<file path="src/rtl/mem_port_arbiter_if.sv">
// Bundle between the pipeline (fetch and memory stages), the unified memory and the port arbiter.
// The arbiter uses the slave modport; the pipeline and memory side use master.
interface mem_port_arbiter_if;
  logic        i_if_req;
  logic [31:0] i_if_addr;
  logic [31:0] o_if_rdata;
  logic        o_if_valid;
  logic        i_dm_req;
  logic        i_dm_we;
  logic [31:0] i_dm_addr;
  logic [31:0] i_dm_wdata;
  logic [3:0]  i_dm_be;
  logic [31:0] o_dm_rdata;
  logic        o_dm_valid;
  logic        o_mem_en;
  logic        o_mem_we;
  logic [31:0] o_mem_addr;
  logic [31:0] o_mem_wdata;
  logic [3:0]  o_mem_be;
  logic [31:0] i_mem_rdata;
  logic        o_stall_fetch;
  logic        o_stall_mem;

  modport slave (
    input  i_if_req, i_if_addr, i_dm_req, i_dm_we, i_dm_addr, i_dm_wdata, i_dm_be, i_mem_rdata,
    output o_if_rdata, o_if_valid, o_dm_rdata, o_dm_valid, o_mem_en, o_mem_we, o_mem_addr,
           o_mem_wdata, o_mem_be, o_stall_fetch, o_stall_mem
  );

  modport master (
    output i_if_req, i_if_addr, i_dm_req, i_dm_we, i_dm_addr, i_dm_wdata, i_dm_be, i_mem_rdata,
    input  o_if_rdata, o_if_valid, o_dm_rdata, o_dm_valid, o_mem_en, o_mem_we, o_mem_addr,
           o_mem_wdata, o_mem_be, o_stall_fetch, o_stall_mem
  );
endinterface

</file>
<file path="src/rtl/mem_port_arbiter.sv">
// Single-port memory arbiter: fetch vs. data, data priority with a starvation guard for fetch.
// Every access runs IDLE -> ISSUE -> WAIT (MEM_LATENCY cycles) -> RESP.
module mem_port_arbiter #(
  parameter int MEM_LATENCY  = 1,
  parameter int STARVE_LIMIT = 4
) (
  input  logic               clk,
  input  logic               reset,
  mem_port_arbiter_if.slave  bus
);
  localparam logic [2:0] LAT   = 3'(MEM_LATENCY);
  localparam logic [2:0] LIMIT = 3'(STARVE_LIMIT);

  typedef enum logic [1:0] {S_IDLE, S_ISSUE, S_WAIT, S_RESP} state_t;

  state_t      r_state, w_next;
  logic        r_owner_dm;
  logic [2:0]  r_lat;
  logic [2:0]  r_starve;
  logic        r_req_we;
  logic [31:0] r_req_addr;
  logic [31:0] r_req_wdata;
  logic [3:0]  r_req_be;
  logic [31:0] r_if_rdata;
  logic [31:0] r_dm_rdata;
  logic        w_any_req;
  logic        w_dm_win;
  logic        w_if_valid;
  logic        w_dm_valid;

  assign w_any_req = bus.i_if_req | bus.i_dm_req;
  assign w_dm_win  = bus.i_dm_req & (~bus.i_if_req | (r_starve < LIMIT));

  always_ff @(posedge clk) begin
    if (reset) r_state <= S_IDLE;
    else       r_state <= w_next;
  end

  always_comb begin
    w_next = r_state;
    case (r_state)
      S_IDLE:  if (w_any_req) w_next = S_ISSUE;
      S_ISSUE: w_next = S_WAIT;
      S_WAIT:  if (r_lat == 3'd1) w_next = S_RESP;
      S_RESP:  w_next = S_IDLE;
      default: w_next = S_IDLE;
    endcase
  end

  always_comb begin
    bus.o_mem_en    = 1'b0;
    bus.o_mem_we    = 1'b0;
    bus.o_mem_addr  = 32'h0;
    bus.o_mem_wdata = 32'h0;
    bus.o_mem_be    = 4'h0;
    if (r_state == S_ISSUE) begin
      bus.o_mem_en    = 1'b1;
      bus.o_mem_we    = r_req_we;
      bus.o_mem_addr  = r_req_addr;
      bus.o_mem_wdata = r_req_wdata;
      bus.o_mem_be    = r_req_be;
    end
    w_if_valid = (r_state == S_RESP) & ~r_owner_dm;
    w_dm_valid = (r_state == S_RESP) &  r_owner_dm;
  end

  // Request latch, counters and read-data capture
  always_ff @(posedge clk) begin
    if (reset) begin
      r_owner_dm  <= 1'b0;
      r_lat       <= 3'd0;
      r_starve    <= 3'd0;
      r_req_we    <= 1'b0;
      r_req_addr  <= 32'h0;
      r_req_wdata <= 32'h0;
      r_req_be    <= 4'h0;
      r_if_rdata  <= 32'h0;
      r_dm_rdata  <= 32'h0;
    end else begin
      case (r_state)
        S_IDLE: if (w_any_req) begin
          r_owner_dm <= w_dm_win;
          if (w_dm_win) begin
            r_req_we    <= bus.i_dm_we;
            r_req_addr  <= bus.i_dm_addr;
            r_req_wdata <= bus.i_dm_wdata;
            r_req_be    <= bus.i_dm_we ? bus.i_dm_be : 4'hF;
            if (bus.i_if_req && r_starve != LIMIT) r_starve <= r_starve + 3'd1;
          end else begin
            r_req_we    <= 1'b0;
            r_req_addr  <= bus.i_if_addr;
            r_req_wdata <= 32'h0;
            r_req_be    <= 4'hF;
            r_starve    <= 3'd0;
          end
        end
        S_ISSUE: r_lat <= LAT;
        S_WAIT: begin
          r_lat <= r_lat - 3'd1;
          if (r_lat == 3'd1) begin
            if (r_owner_dm) r_dm_rdata <= r_req_we ? 32'h0 : bus.i_mem_rdata;
            else            r_if_rdata <= bus.i_mem_rdata;
          end
        end
        default: ;
      endcase
    end
  end

  assign bus.o_if_rdata    = r_if_rdata;
  assign bus.o_dm_rdata    = r_dm_rdata;
  assign bus.o_if_valid    = w_if_valid;
  assign bus.o_dm_valid    = w_dm_valid;
  assign bus.o_stall_fetch = bus.i_if_req & ~w_if_valid;
  assign bus.o_stall_mem   = bus.i_dm_req & ~w_dm_valid;
endmodule
</file>
<file path="src/flat_wrapper.sv">
// flat-port wrapper written by rule: the top's interface ports become plain ports
module mem_port_arbiter_flat 
#(
  parameter int MEM_LATENCY  = 1,
  parameter int STARVE_LIMIT = 4
)
  (clk, reset, bus_i_if_req, bus_i_if_addr, bus_i_dm_req, bus_i_dm_we, bus_i_dm_addr, bus_i_dm_wdata, bus_i_dm_be, bus_i_mem_rdata, bus_o_if_rdata, bus_o_if_valid, bus_o_dm_rdata, bus_o_dm_valid, bus_o_mem_en, bus_o_mem_we, bus_o_mem_addr, bus_o_mem_wdata, bus_o_mem_be, bus_o_stall_fetch, bus_o_stall_mem);
  mem_port_arbiter_if bus_i ();
  input  logic clk;
  input  logic reset;
  input wire logic [$bits(bus_i.i_if_req)-1:0] bus_i_if_req;
  input wire logic [$bits(bus_i.i_if_addr)-1:0] bus_i_if_addr;
  input wire logic [$bits(bus_i.i_dm_req)-1:0] bus_i_dm_req;
  input wire logic [$bits(bus_i.i_dm_we)-1:0] bus_i_dm_we;
  input wire logic [$bits(bus_i.i_dm_addr)-1:0] bus_i_dm_addr;
  input wire logic [$bits(bus_i.i_dm_wdata)-1:0] bus_i_dm_wdata;
  input wire logic [$bits(bus_i.i_dm_be)-1:0] bus_i_dm_be;
  input wire logic [$bits(bus_i.i_mem_rdata)-1:0] bus_i_mem_rdata;
  output wire logic [$bits(bus_i.o_if_rdata)-1:0] bus_o_if_rdata;
  output wire logic [$bits(bus_i.o_if_valid)-1:0] bus_o_if_valid;
  output wire logic [$bits(bus_i.o_dm_rdata)-1:0] bus_o_dm_rdata;
  output wire logic [$bits(bus_i.o_dm_valid)-1:0] bus_o_dm_valid;
  output wire logic [$bits(bus_i.o_mem_en)-1:0] bus_o_mem_en;
  output wire logic [$bits(bus_i.o_mem_we)-1:0] bus_o_mem_we;
  output wire logic [$bits(bus_i.o_mem_addr)-1:0] bus_o_mem_addr;
  output wire logic [$bits(bus_i.o_mem_wdata)-1:0] bus_o_mem_wdata;
  output wire logic [$bits(bus_i.o_mem_be)-1:0] bus_o_mem_be;
  output wire logic [$bits(bus_i.o_stall_fetch)-1:0] bus_o_stall_fetch;
  output wire logic [$bits(bus_i.o_stall_mem)-1:0] bus_o_stall_mem;
  assign bus_i.i_if_req = bus_i_if_req;
  assign bus_i.i_if_addr = bus_i_if_addr;
  assign bus_i.i_dm_req = bus_i_dm_req;
  assign bus_i.i_dm_we = bus_i_dm_we;
  assign bus_i.i_dm_addr = bus_i_dm_addr;
  assign bus_i.i_dm_wdata = bus_i_dm_wdata;
  assign bus_i.i_dm_be = bus_i_dm_be;
  assign bus_i.i_mem_rdata = bus_i_mem_rdata;
  assign bus_o_if_rdata = bus_i.o_if_rdata;
  assign bus_o_if_valid = bus_i.o_if_valid;
  assign bus_o_dm_rdata = bus_i.o_dm_rdata;
  assign bus_o_dm_valid = bus_i.o_dm_valid;
  assign bus_o_mem_en = bus_i.o_mem_en;
  assign bus_o_mem_we = bus_i.o_mem_we;
  assign bus_o_mem_addr = bus_i.o_mem_addr;
  assign bus_o_mem_wdata = bus_i.o_mem_wdata;
  assign bus_o_mem_be = bus_i.o_mem_be;
  assign bus_o_stall_fetch = bus_i.o_stall_fetch;
  assign bus_o_stall_mem = bus_i.o_stall_mem;
  mem_port_arbiter #(.MEM_LATENCY(MEM_LATENCY), .STARVE_LIMIT(STARVE_LIMIT)) u_core (.clk(clk), .reset(reset), .bus(bus_i));
endmodule
</file>
<file path="config.mk">
export PLATFORM = asap7
export DESIGN_NAME = mem_port_arbiter_flat
export DESIGN_NICKNAME = d
export VERILOG_FILES = /design/src/rtl/mem_port_arbiter_if.sv /design/src/rtl/mem_port_arbiter.sv /design/src/flat_wrapper.sv
export SDC_FILE = /design/constraint.sdc
export NUM_CORES = 1
export LEC_CHECK = 0
export BUFFER_PORTS_ARGS = -buffer_cell BUFx2_ASAP7_75t_R
export CORE_UTILIZATION = 30
export CORNER = BC
export CTS_CLUSTER_SIZE = 14
export DETAILED_ROUTE_END_ITERATION = 8
export GPL_TIMING_DRIVEN = 1
export PLACE_DENSITY = 0.54
export SYNTH_ARGS = -nofsm -noshare
export SYNTH_HDL_FRONTEND = slang
export SYNTH_SLANG_ARGS = --single-unit
export TNS_END_PERCENT = 1
</file>
<file path="constraint.sdc">
# times in ps, capacitances in fF
create_clock -name clk -period 207 [get_ports clk]
set_clock_uncertainty 20 [all_clocks]
set_input_delay 41.4 -clock clk [delete_from_list [all_inputs] [get_ports clk]]
set_output_delay 41.4 -clock clk [all_outputs]
set_load 2 [all_outputs]
</file>
==> results of run 1 <==
timing repair:
action / in CTS / in global routing
cloned: 3 / 0
hold buffers: 213 / 31
pin swaps: 4 / 5
gates resized for setup: 50 / 34
setup buffers: 7 / 1
endpoints found under the setup margin: 75 / 152
endpoints found under the hold margin: 138 / 23
flip-flops by register name, summed over array words and instances (netlist names):
register               cells
u_core.bus.o_if_rdata     32
u_core.r_state             2
u_core.r_lat               3
u_core.r_starve            3
u_core.r_req_addr         32
u_core.r_req_we            1
u_core.r_req_be            4
u_core.bus.o_dm_rdata     32
u_core.r_owner_dm          1
u_core.r_req_wdata        32
power groups by stage:
stage	logic, mW	clock network (mW)	registers (mW)
CTS	0.688	1.25	1.20
detailed placement	0.563	0	1.23
floorplan	0.414	0	1.22
global placement	0.561	0	1.23
finish	0.712	1.24	1.20
global route	0.745	1.29	1.20
cells in the mapped netlist, drive strengths merged, types with 2 or more instances:
cell type and n:
OR5 2, AO21 36, OA21 71, AND2 70, NAND2 71, DFFHQN 142, AND3 69, OAI21 3
OA211 71, INV 78, OR3 3, BUF 68, NOR2 106, AND4 4, AOI21 2
layout by cell type (no fill, tap or decap), drive strengths merged:
| cell type | count |
|---|---|
| NAND2 | 71 |
| AND3 | 69 |
| OR5 | 2 |
| DFFHQN | 142 |
| OA211 | 71 |
| XOR2 | 1 |
| NOR2 | 106 |
| AND5 | 1 |
| CKINVDC | 1 |
| AND4 | 4 |
| OR3 | 3 |
| OR2 | 1 |
| BUF | 598 |
| AO32 | 1 |
| AO21 | 36 |
| OA21 | 71 |
| AND2 | 70 |
| AOI21 | 2 |
| INV | 85 |
| OAI21 | 3 |
layout make-up:
cell class	instances	share of cell area
Inverter	78	0.0231
Clock buffer	24	0.0364
Sequential cell	142	0.277
Tap cell	134	0.0261
Multi-Input combinational cell	512	0.325
Timing Repair Buffer	574	0.306
Clock inverter	8	0.00604
worst paths after layout:
path	endpoint	slack, ps	depth (start not counted)
setup / recovery	bus_o_mem_wdata[17]	-51	6
setup reg to reg	u_core.bus.o_if_rdata[20]	-17	7
hold reg to reg	u_core.r_starve[1]	33	2
hold / removal	u_core.r_req_we	2	5
worst max-delay path, stage by stage (launching register included):
cell	delay, ps
DFFHQNx1	40
BUFx6f	17
NAND2x2	13
BUFx6f	19
BUFx6f	17
NOR2x1	8
BUFx2	17
routing by layer:
| metal | vias up | wire (um) | global-route usage |
|---|---|---|---|
| M1 | 3661 | - | - |
| M2 | 4519 | 1170 | 0.191 |
| M3 | 517 | 1200 | 0.143 |
| M4 | 128 | 321 | 0.0409 |
| M5 | 2 | 98 | 0.0239 |
| M6 | 0 | 3 | 0 |
| M7 | - | 0 | 0 |
cells by family after synthesis:
group	count (synthesis)
AOI/OAI and AO/OA	184
xor gates and xnor gates	1
buffers and inverters	146
DFF	142
and+or+nand+nor	327
==> summary.md, run 1 <==
| Metric | Value |
|---|---|
| Internal cell power | 2.31 mW |
| Iter 0 DRT Violations | 157 |
| DR DRC count | 0 |
| Final hold slack | 2.11 ps |
| Antenna-violating nets left | 0 |
| Worst skew pair latency | 63 ps |
| Largest cells by area after synthesis | DFFHQNx1 42%, NOR2x1 9.3%, OA211x2 8.3%, OA21x2 7.3%, NAND2x1 6.3% |
| Die height | 20.2 um |
| Via density per instance | 6.00 |
| Max Slew Vio Count | 0 |
| IO Count | 275 |
| Clk pwr share | 0.393 |
| Share of the synthesized area in the top cell type | 0.417 |
| Main synth FF type | DFFHQNx1 |
| GP Congestion | 0.565 |
| Yosys Warn Count | 1 |
| RSZ-0062 raised after global routing | yes |
| Post-route setup TNS | -3912 ps |
| Status | finished, violations left |
| H-Tree Depth | 4 |
| Failing checks | setup timing |
| Adder-Cell Fraction of Synth Area | 0 |
| Antenna diodes | 0 |
| Reg-to-reg startpoint | u_core.r_state[1] |
| Final core occ | 0.456 |
| Row count | 67 |
| Critical Setup Path Class | flip-flop to output port |
| Flops & latches, synth | 142 |
| Worst Hold Class | input port to flip-flop |
| Cell Area, Synth | 99.3 um^2 |
| Simple-gate share of the synthesized area | 0.292 |
| Post-synthesis compound-gate area fraction | 0.195 |
| Fraction of registers with async set/reset | 0 |
| Die footprint | 408 um^2 |
| Dpl cells | 1185 |
| Post-synth cell types | 24 |
| Tcrit/Tclk final | 1.25 |
| Worst path required time | 146 ps |
| Wire length per cell | 1.90 um |
| Synth-to-Final Area Change | 50.7% |
| IR drop worst, VDD | 0.00695 V |
| Synth Area per Inst | 0.124 um^2 |
| Fin worst setup slack | -50.8 ps |
| CP Launch Point | u_core.r_state[1] |
| Slew @ Worst Pin | 71.1 ps |
| Worst setup SP type | flip-flop |
| Endpoints failing hold | 0 |
| Design Area, Final | 150 um^2 |
| Seq/Total Area, Yosys | 0.417 |
| DR pass1 iterations | 4 |
| Total Wirelength | 2790 um |
| Slew headroom | 0.778 |
| Min Tclk post-route | 258 ps |
| Total Power | 3.15 mW |
| Area occupied by multi-input gates | 48.7 um^2 |
| Critical Path Sink Type | output port |
| Pwr Density | 21000 nW/um^2 |
| Vias in the first global route | 8278 |
| Final setup viols | 128 |
| Fin cells | 1472 |
| Area post-placement | 122 um^2 |
| Max FO, Critical Path | 7 |
| Max-cap viol count | 0 |
| Largest family of logic cells by synthesized area | simple AND/OR/NAND/NOR gates |
| Synth Net Count | 937 |
| Min-delay src | bus_i_dm_we |
| Total CTS buffers | 17 |
| Port bufs | 274 |
| Fillers | 1653 |
| Post-DP HPWL | 1920 um |
| Max Buffers Root-to-Sink | 2 |
| Post-synthesis xor/xnor area fraction | 0.00162 |
| Arr. time, crit path | 196 ps |
| GR Overflow Total | 0 |
| Global-route wire length before repair | 4230 um |
| Logic pwr share | 0.226 |
| Core Area | 328 um^2 |
| Sw Share | 0.265 |
| Dominant cell type by area after synthesis | DFFHQNx1 |
| Leak | 101 nW |
| Initial Util | 0.302 |
| GRT Overall Usage | 0.0811 |
| Die width | 20.2 um |
| Largest net degree at the start of global routing | 65 |
| Reg clk slew, reported paths | 13 ps |
| Synth Instances | 800 |
| Fmax | 3.88 GHz |
| Clk sinks | 142 |
| Clk root buf | BUFx4 |
| Sequential share of power | 0.381 |
| FF+latch area | 41.4 um^2 |
| Via count | 8827 |
| Share of post-route cells with drive strength above 1 | 0.620 |
| CTS tree | done |
| P_sw | 0.835 mW |
| Fin nets | 1462 |
| Pre-CTS WS | -4.31 ps |
No activity file was read; power rests on OpenSTA's default activity.
==> run 2, diff against run 1 <==
--- a/config.mk
+++ b/config.mk
@@ -15,4 +15,4 @@
 export SYNTH_ARGS = -nofsm -noshare
 export SYNTH_HDL_FRONTEND = slang
 export SYNTH_SLANG_ARGS = --single-unit
-export TNS_END_PERCENT = 1
+export TNS_END_PERCENT = 100
==> summary.md, run 2 (synthesis results as in run 1) <==
| Metric | Value |
|---|---|
| Status | finished, violations left |
| Failing checks | setup timing |
| Iter 0 DRT Violations | 172 |
| Total CTS buffers | 17 |
| Via density per instance | 6.02 |
| Worst Hold Class | input port to flip-flop |
| Antenna diodes | 0 |
| Most common cell after layout, fill and taps aside | BUFx2 |
| Fin cells | 1496 |
| Critical-path cell list | BUFx6f, NAND2x2, BUFx6f, BUFx6f, NOR2x1, BUFx2 |
| GP Congestion | 0.565 |
| Slew @ Worst Pin | 73.4 ps |
| Clk root buf | BUFx4 |
| Crit-path slowest cell | DFFHQNx1 |
| Fin nets | 1486 |
| Worst setup SP type | flip-flop |
| H-Tree Depth | 4 |
| Total Power | 3.18 mW |
| Worst path required time | 146 ps |
| Slew headroom | 0.770 |
| Dpl cells | 1185 |
| DR pass1 iterations | 3 |
| Endpoints failing hold | 0 |
| GR Overflow Total | 0 |
| Row count | 67 |
| Total Wirelength | 2890 um |
| Core Area | 328 um^2 |
| Die footprint | 408 um^2 |
| Via count | 9011 |
| Leak | 107 nW |
| Reg clk slew, reported paths | 13 ps |
| Crit path top cell by count | BUFx6f |
| Commonest cells after routing, fill and taps aside | 463 x BUFx2, 141 x DFFHQNx1, 103 x NOR2x1 |
| Initial Util | 0.302 |
| Pwr Density | 20700 nW/um^2 |
| Clk pwr share | 0.391 |
| Critical Setup Path Class | flip-flop to output port |
| Post-DP HPWL | 1920 um |
| GRT Overall Usage | 0.0820 |
| Worst skew pair latency | 63 ps |
| CTS tree | done |
| Fillers | 1645 |
| Critical Path Sink Type | output port |
| Share of post-route cells with drive strength above 1 | 0.629 |
| Max FO, Critical Path | 7 |
| RSZ-0062 raised after global routing | yes |
| Fin worst setup slack | -50.7 ps |
| Logic pwr share | 0.232 |
| Final setup viols | 138 |
| Tcrit/Tclk final | 1.24 |
| Port bufs | 274 |
| Antenna-violating nets left | 0 |
| FF+latch area | 41.4 um^2 |
| Wire length per cell | 1.93 um |
| Sw Share | 0.266 |
| Max-cap viol count | 0 |
| P_sw | 0.846 mW |
| Clk sinks | 142 |
| Die height | 20.2 um |
| Die width | 20.2 um |
| Global-route wire length before repair | 4260 um |
| Vias in the first global route | 8318 |
| Synth-to-Final Area Change | 54.3% |
| Min Tclk post-route | 258 ps |
| Fmax | 3.88 GHz |
| M4 wire len | 313 um |
| Max Slew Vio Count | 0 |
| M3 Wirelength | 1250 um |
| Largest net degree at the start of global routing | 65 |
| Sequential share of power | 0.377 |
| Arr. time, crit path | 196 ps |
| IR drop worst, VDD | 0.00613 V |
| DR DRC count | 0 |
| IO Count | 275 |
| Max Buffers Root-to-Sink | 2 |
| Routed length on M2 | 1220 um |
| Area occupied by multi-input gates | 49.0 um^2 |
| Slowest stage delay, CP | 41 ps |
| Internal cell power | 2.33 mW |
[run 2: changes by cell type in the layout (fill, tap and decap cells not counted), sizes merged]
cell,change
BUF,+24
[run 2: per-layer routing]
metal  global-route usage  vias up  share of wire
M7                      0        -              0
M6                      0        0         0.0010
M5                 0.0248        2          0.034
M4                 0.0414      124           0.11
M3                  0.145      545           0.43
M2                  0.193     4631           0.42
M1                      -     3709              -
[run 2: per-stage QoR]
| stage | instance area, um^2 | util | setup TNS, ps | hold slack [ps] | setup WS, ps |
|---|---|---|---|---|---|
| final | 153 | 0.467 | -4074 | 1.98 | -50.7 |
| after global routing | 153 | 0.467 | -5092 | 0.0919 | -59.7 |
| after CTS | 147 | 0.449 | -4265 | 0.0136 | -54.5 |
| after detailed placement | 122 | 0.373 | -192 | 32.8 | -4.31 |
| after global placement | 122 | 0.373 | -89.0 | 32.0 | -2.50 |
| after floorplan | 99.3 | - | 0 | 30.2 | 0.770 |
[run 2: final cells by class]
| class | count | area share |
|---|---|---|
| Tap cell | 134 | 0.0255 |
| Clock buffer | 24 | 0.0356 |
| Timing Repair Buffer | 598 | 0.320 |
| Clock inverter | 8 | 0.00590 |
| Inverter | 78 | 0.0226 |
| Multi-Input combinational cell | 512 | 0.320 |
| Sequential cell | 142 | 0.270 |
[run 2: final timing paths]
path / from / endpoint / slack (ps) / cells past startpoint
max reg2reg: u_core.r_state[1] / u_core.bus.o_if_rdata[25] / -17 / 8
min: bus_i_dm_we / u_core.r_req_we / 2 / 5
min reg2reg: u_core.r_starve[1] / u_core.r_starve[1] / 33 / 2
max: u_core.r_state[1] / bus_o_mem_wdata[17] / -51 / 6
[run 2: what timing repair did]
| action | 4_1_cts | 5_1_grt |
|---|---|---|
| endpoints found under the hold margin | 138 | 23 |
| setup buffers | 10 | 9 |
| hold buffers | 213 | 36 |
| pin swaps | 5 | 3 |
| resized for setup | 63 | 65 |
| gates cloned | 6 | 8 |
| endpoints found under the setup margin | 75 | 152 |
[run 2: worst max-delay path: cells and delay by family (launching register included)]
| kind | cells | cell delay [ps] |
|---|---|---|
| simple gates | 2 | 21 |
| buf+inv | 4 | 69 |
| flops | 1 | 41 |
[run 2: power by group through the flow]
stage / clock, mW / combinational [mW] / sequential (mW)
after floorplan: 0 / 0.414 / 1.22
after global placement: 0 / 0.561 / 1.23
after detailed placement: 0 / 0.563 / 1.23
after CTS: 1.25 / 0.695 / 1.20
after global routing: 1.29 / 0.772 / 1.20
final: 1.24 / 0.739 / 1.20
==> run 3, diff against run 2 <==
--- a/config.mk
+++ b/config.mk
@@ -11,7 +11,6 @@
 export CTS_CLUSTER_SIZE = 14
 export DETAILED_ROUTE_END_ITERATION = 8
 export GPL_TIMING_DRIVEN = 1
-export PLACE_DENSITY = 0.54
 export SYNTH_ARGS = -nofsm -noshare
 export SYNTH_HDL_FRONTEND = slang
 export SYNTH_SLANG_ARGS = --single-unit
==> summary.md, run 3 (synthesis results as in run 1) <==
| Metric | Value |
|---|---|
| Fin cells | 1501 |
| Failing checks | setup timing |
| P_sw | 0.903 mW |
| Via count | 9289 |
| Final core occ | 0.482 |
| Critical Setup Path Class | flip-flop to output port |
| Pwr Density | 20100 nW/um^2 |
| Iter 0 DRT Violations | 171 |
| Slew @ Worst Pin | 74.3 ps |
| Worst skew pair latency | 61 ps |
| Reg-to-reg startpoint | u_core.r_state[0] |
| Die height | 20.2 um |
| Max Slew Vio Count | 0 |
| Endpoints failing hold | 0 |
| Hold EP | u_core.r_req_addr[2] |
| Wire length per cell | 2.03 um |
| Worst Hold Class | input port to flip-flop |
| RSZ-0062 raised after global routing | yes |
| Antenna diodes | 0 |
| Clk sinks | 142 |
| Row count | 67 |
| Fmax | 3.81 GHz |
| Critical R2R Capture | u_core.r_req_addr[6] |
| DR DRC count | 0 |
| IO Count | 275 |
| Arr. time, crit path | 201 ps |
| Min-delay src | bus_i_if_addr[2] |
| Total Power | 3.19 mW |
| Core Area | 328 um^2 |
| Reg clk slew, reported paths | 14 ps |
| GR Overflow Total | 0 |
| H-Tree Depth | 4 |
| Slew headroom | 0.768 |
| Share of post-route cells with drive strength above 1 | 0.664 |
| Post-DP HPWL | 1980 um |
| Tcrit/Tclk final | 1.27 |
| Internal cell power | 2.28 mW |
| Dpl cells | 1190 |
| Worst setup SP type | flip-flop |
| Antenna-violating nets left | 0 |
| Worst path required time | 146 ps |
| DR pass1 iterations | 4 |
| Total Wirelength | 3050 um |
| Via density per instance | 6.19 |
| M4 wire len | 403 um |
| Most common cell after layout, fill and taps aside | BUFx2 |
| Final setup viols | 175 |
| Clk root buf | BUFx4 |
| Synth-to-Final Area Change | 59.4% |
| Largest net degree at the start of global routing | 42 |
| Critical-path cell list | NAND2x2, BUFx6f, BUFx12f, NOR2x1, BUFx3 |
| Initial Util | 0.302 |
| Max-cap viol count | 0 |
| CTS tree | done |
| Total CTS buffers | 17 |
| IR drop worst, VDD | 0.00700 V |
| Logic pwr share | 0.274 |
| Setup slack, reg-to-reg | -15 ps |
| Routed length on M2 | 1210 um |
| Clk pwr share | 0.348 |
| GRT Overall Usage | 0.0831 |
| Die width | 20.2 um |
| Global-route wire length before repair | 4380 um |
| Min Tclk post-route | 262 ps |
| Die footprint | 408 um^2 |
| Slowest stage delay, CP | 48 ps |
| M3 Wirelength | 1360 um |
| Crit-path slowest cell | DFFHQNx2 |
| Leak | 112 nW |
| Max FO, Critical Path | 6 |
| Port bufs | 274 |
| Sequential share of power | 0.378 |
| Critical Path Sink Type | output port |
| Vias in the first global route | 8556 |
| Fin worst setup slack | -55.5 ps |
| Status | finished, violations left |
| Fin nets | 1492 |
| Max Buffers Root-to-Sink | 2 |
| Commonest cells after routing, fill and taps aside | 436 x BUFx2, 141 x DFFHQNx1, 96 x BUFx3 |
| Sw Share | 0.283 |
| Path depth of the worst reg2reg path | 9 |
| GP Congestion | 0.559 |
| Hold Path Depth | 4 |
-- run 3: worst max-delay path, delay by kind of cell, from the launching register on --
family	cells	cell delay, ps
DFF	1	48
and+or+nand+nor	2	35
buffers and inverters	3	50
-- run 3: per-layer routing --
metal | share of wire | vias to the layer above | GRT usage
M5 | 0.027 | 2 | 0.0209
M1 | - | 3724 | -
M3 | 0.44 | 635 | 0.147
M6 | 0 | 0 | 0
M4 | 0.13 | 106 | 0.0460
M2 | 0.40 | 4822 | 0.195
M7 | 0 | - | 0
-- run 3: cell type report --
class / count / area (um^2)
sequential: 142 / 41.4
clock inverter: 9 / 1.06
tap: 134 / 3.91
timing repair buffer: 602 / 52.0
fill: 1559 / 170
multi-input combinational: 514 / 51.8
clock buffer: 22 / 4.51
inverter: 78 / 3.53
-- run 3: what timing repair did --
action	CTS	global route
setup buffers	14	27
endpoints found under the hold margin	137	5
endpoints found under the setup margin	78	197
pin swaps	17	57
hold buffers	207	5
resized for setup	68	129
cloned	3	26
-- run 3: worst max-delay path by stage --
stage / from / endpoint / slack, ps
finish: u_core.r_state[1] / bus_o_mem_wdata[4] / -55
global route: u_core.r_state[1] / bus_o_mem_wdata[12] / -63
CTS: u_core.r_state[1] / bus_o_mem_wdata[8] / -51
detailed placement: u_core.r_state[0] / u_core.r_req_wdata[30] / -3
global placement: u_core.r_state[1] / bus_o_mem_wdata[8] / -2
floorplan: u_core.r_state[1] / bus_o_mem_be[0] / 0.8
-- run 3: per-stage QoR --
stage | instance area, um^2 | hold slack, ps | worst slack, ps | TNS, ps
finish | 158 | 2.80 | -55.5 | -4427
CTS | 147 | 0.593 | -51.4 | -3746
floorplan | 99.3 | 30.2 | 0.770 | 0
global placement | 123 | 31.7 | -2.31 | -24.8
detailed placement | 123 | 32.2 | -2.73 | -28.5
global route | 158 | 0.0965 | -62.7 | -5438
-- run 3: power groups by stage --
| stage | Sequential (mW) | Clock [mW] | Combinational (mW) |
|---|---|---|---|
| floorplan | 1.22 | 0 | 0.414 |
| global placement | 1.23 | 0 | 0.572 |
| detailed placement | 1.23 | 0 | 0.573 |
| CTS | 1.20 | 1.12 | 0.715 |
| global route | 1.21 | 1.15 | 0.904 |
| finish | 1.21 | 1.11 | 0.872 |
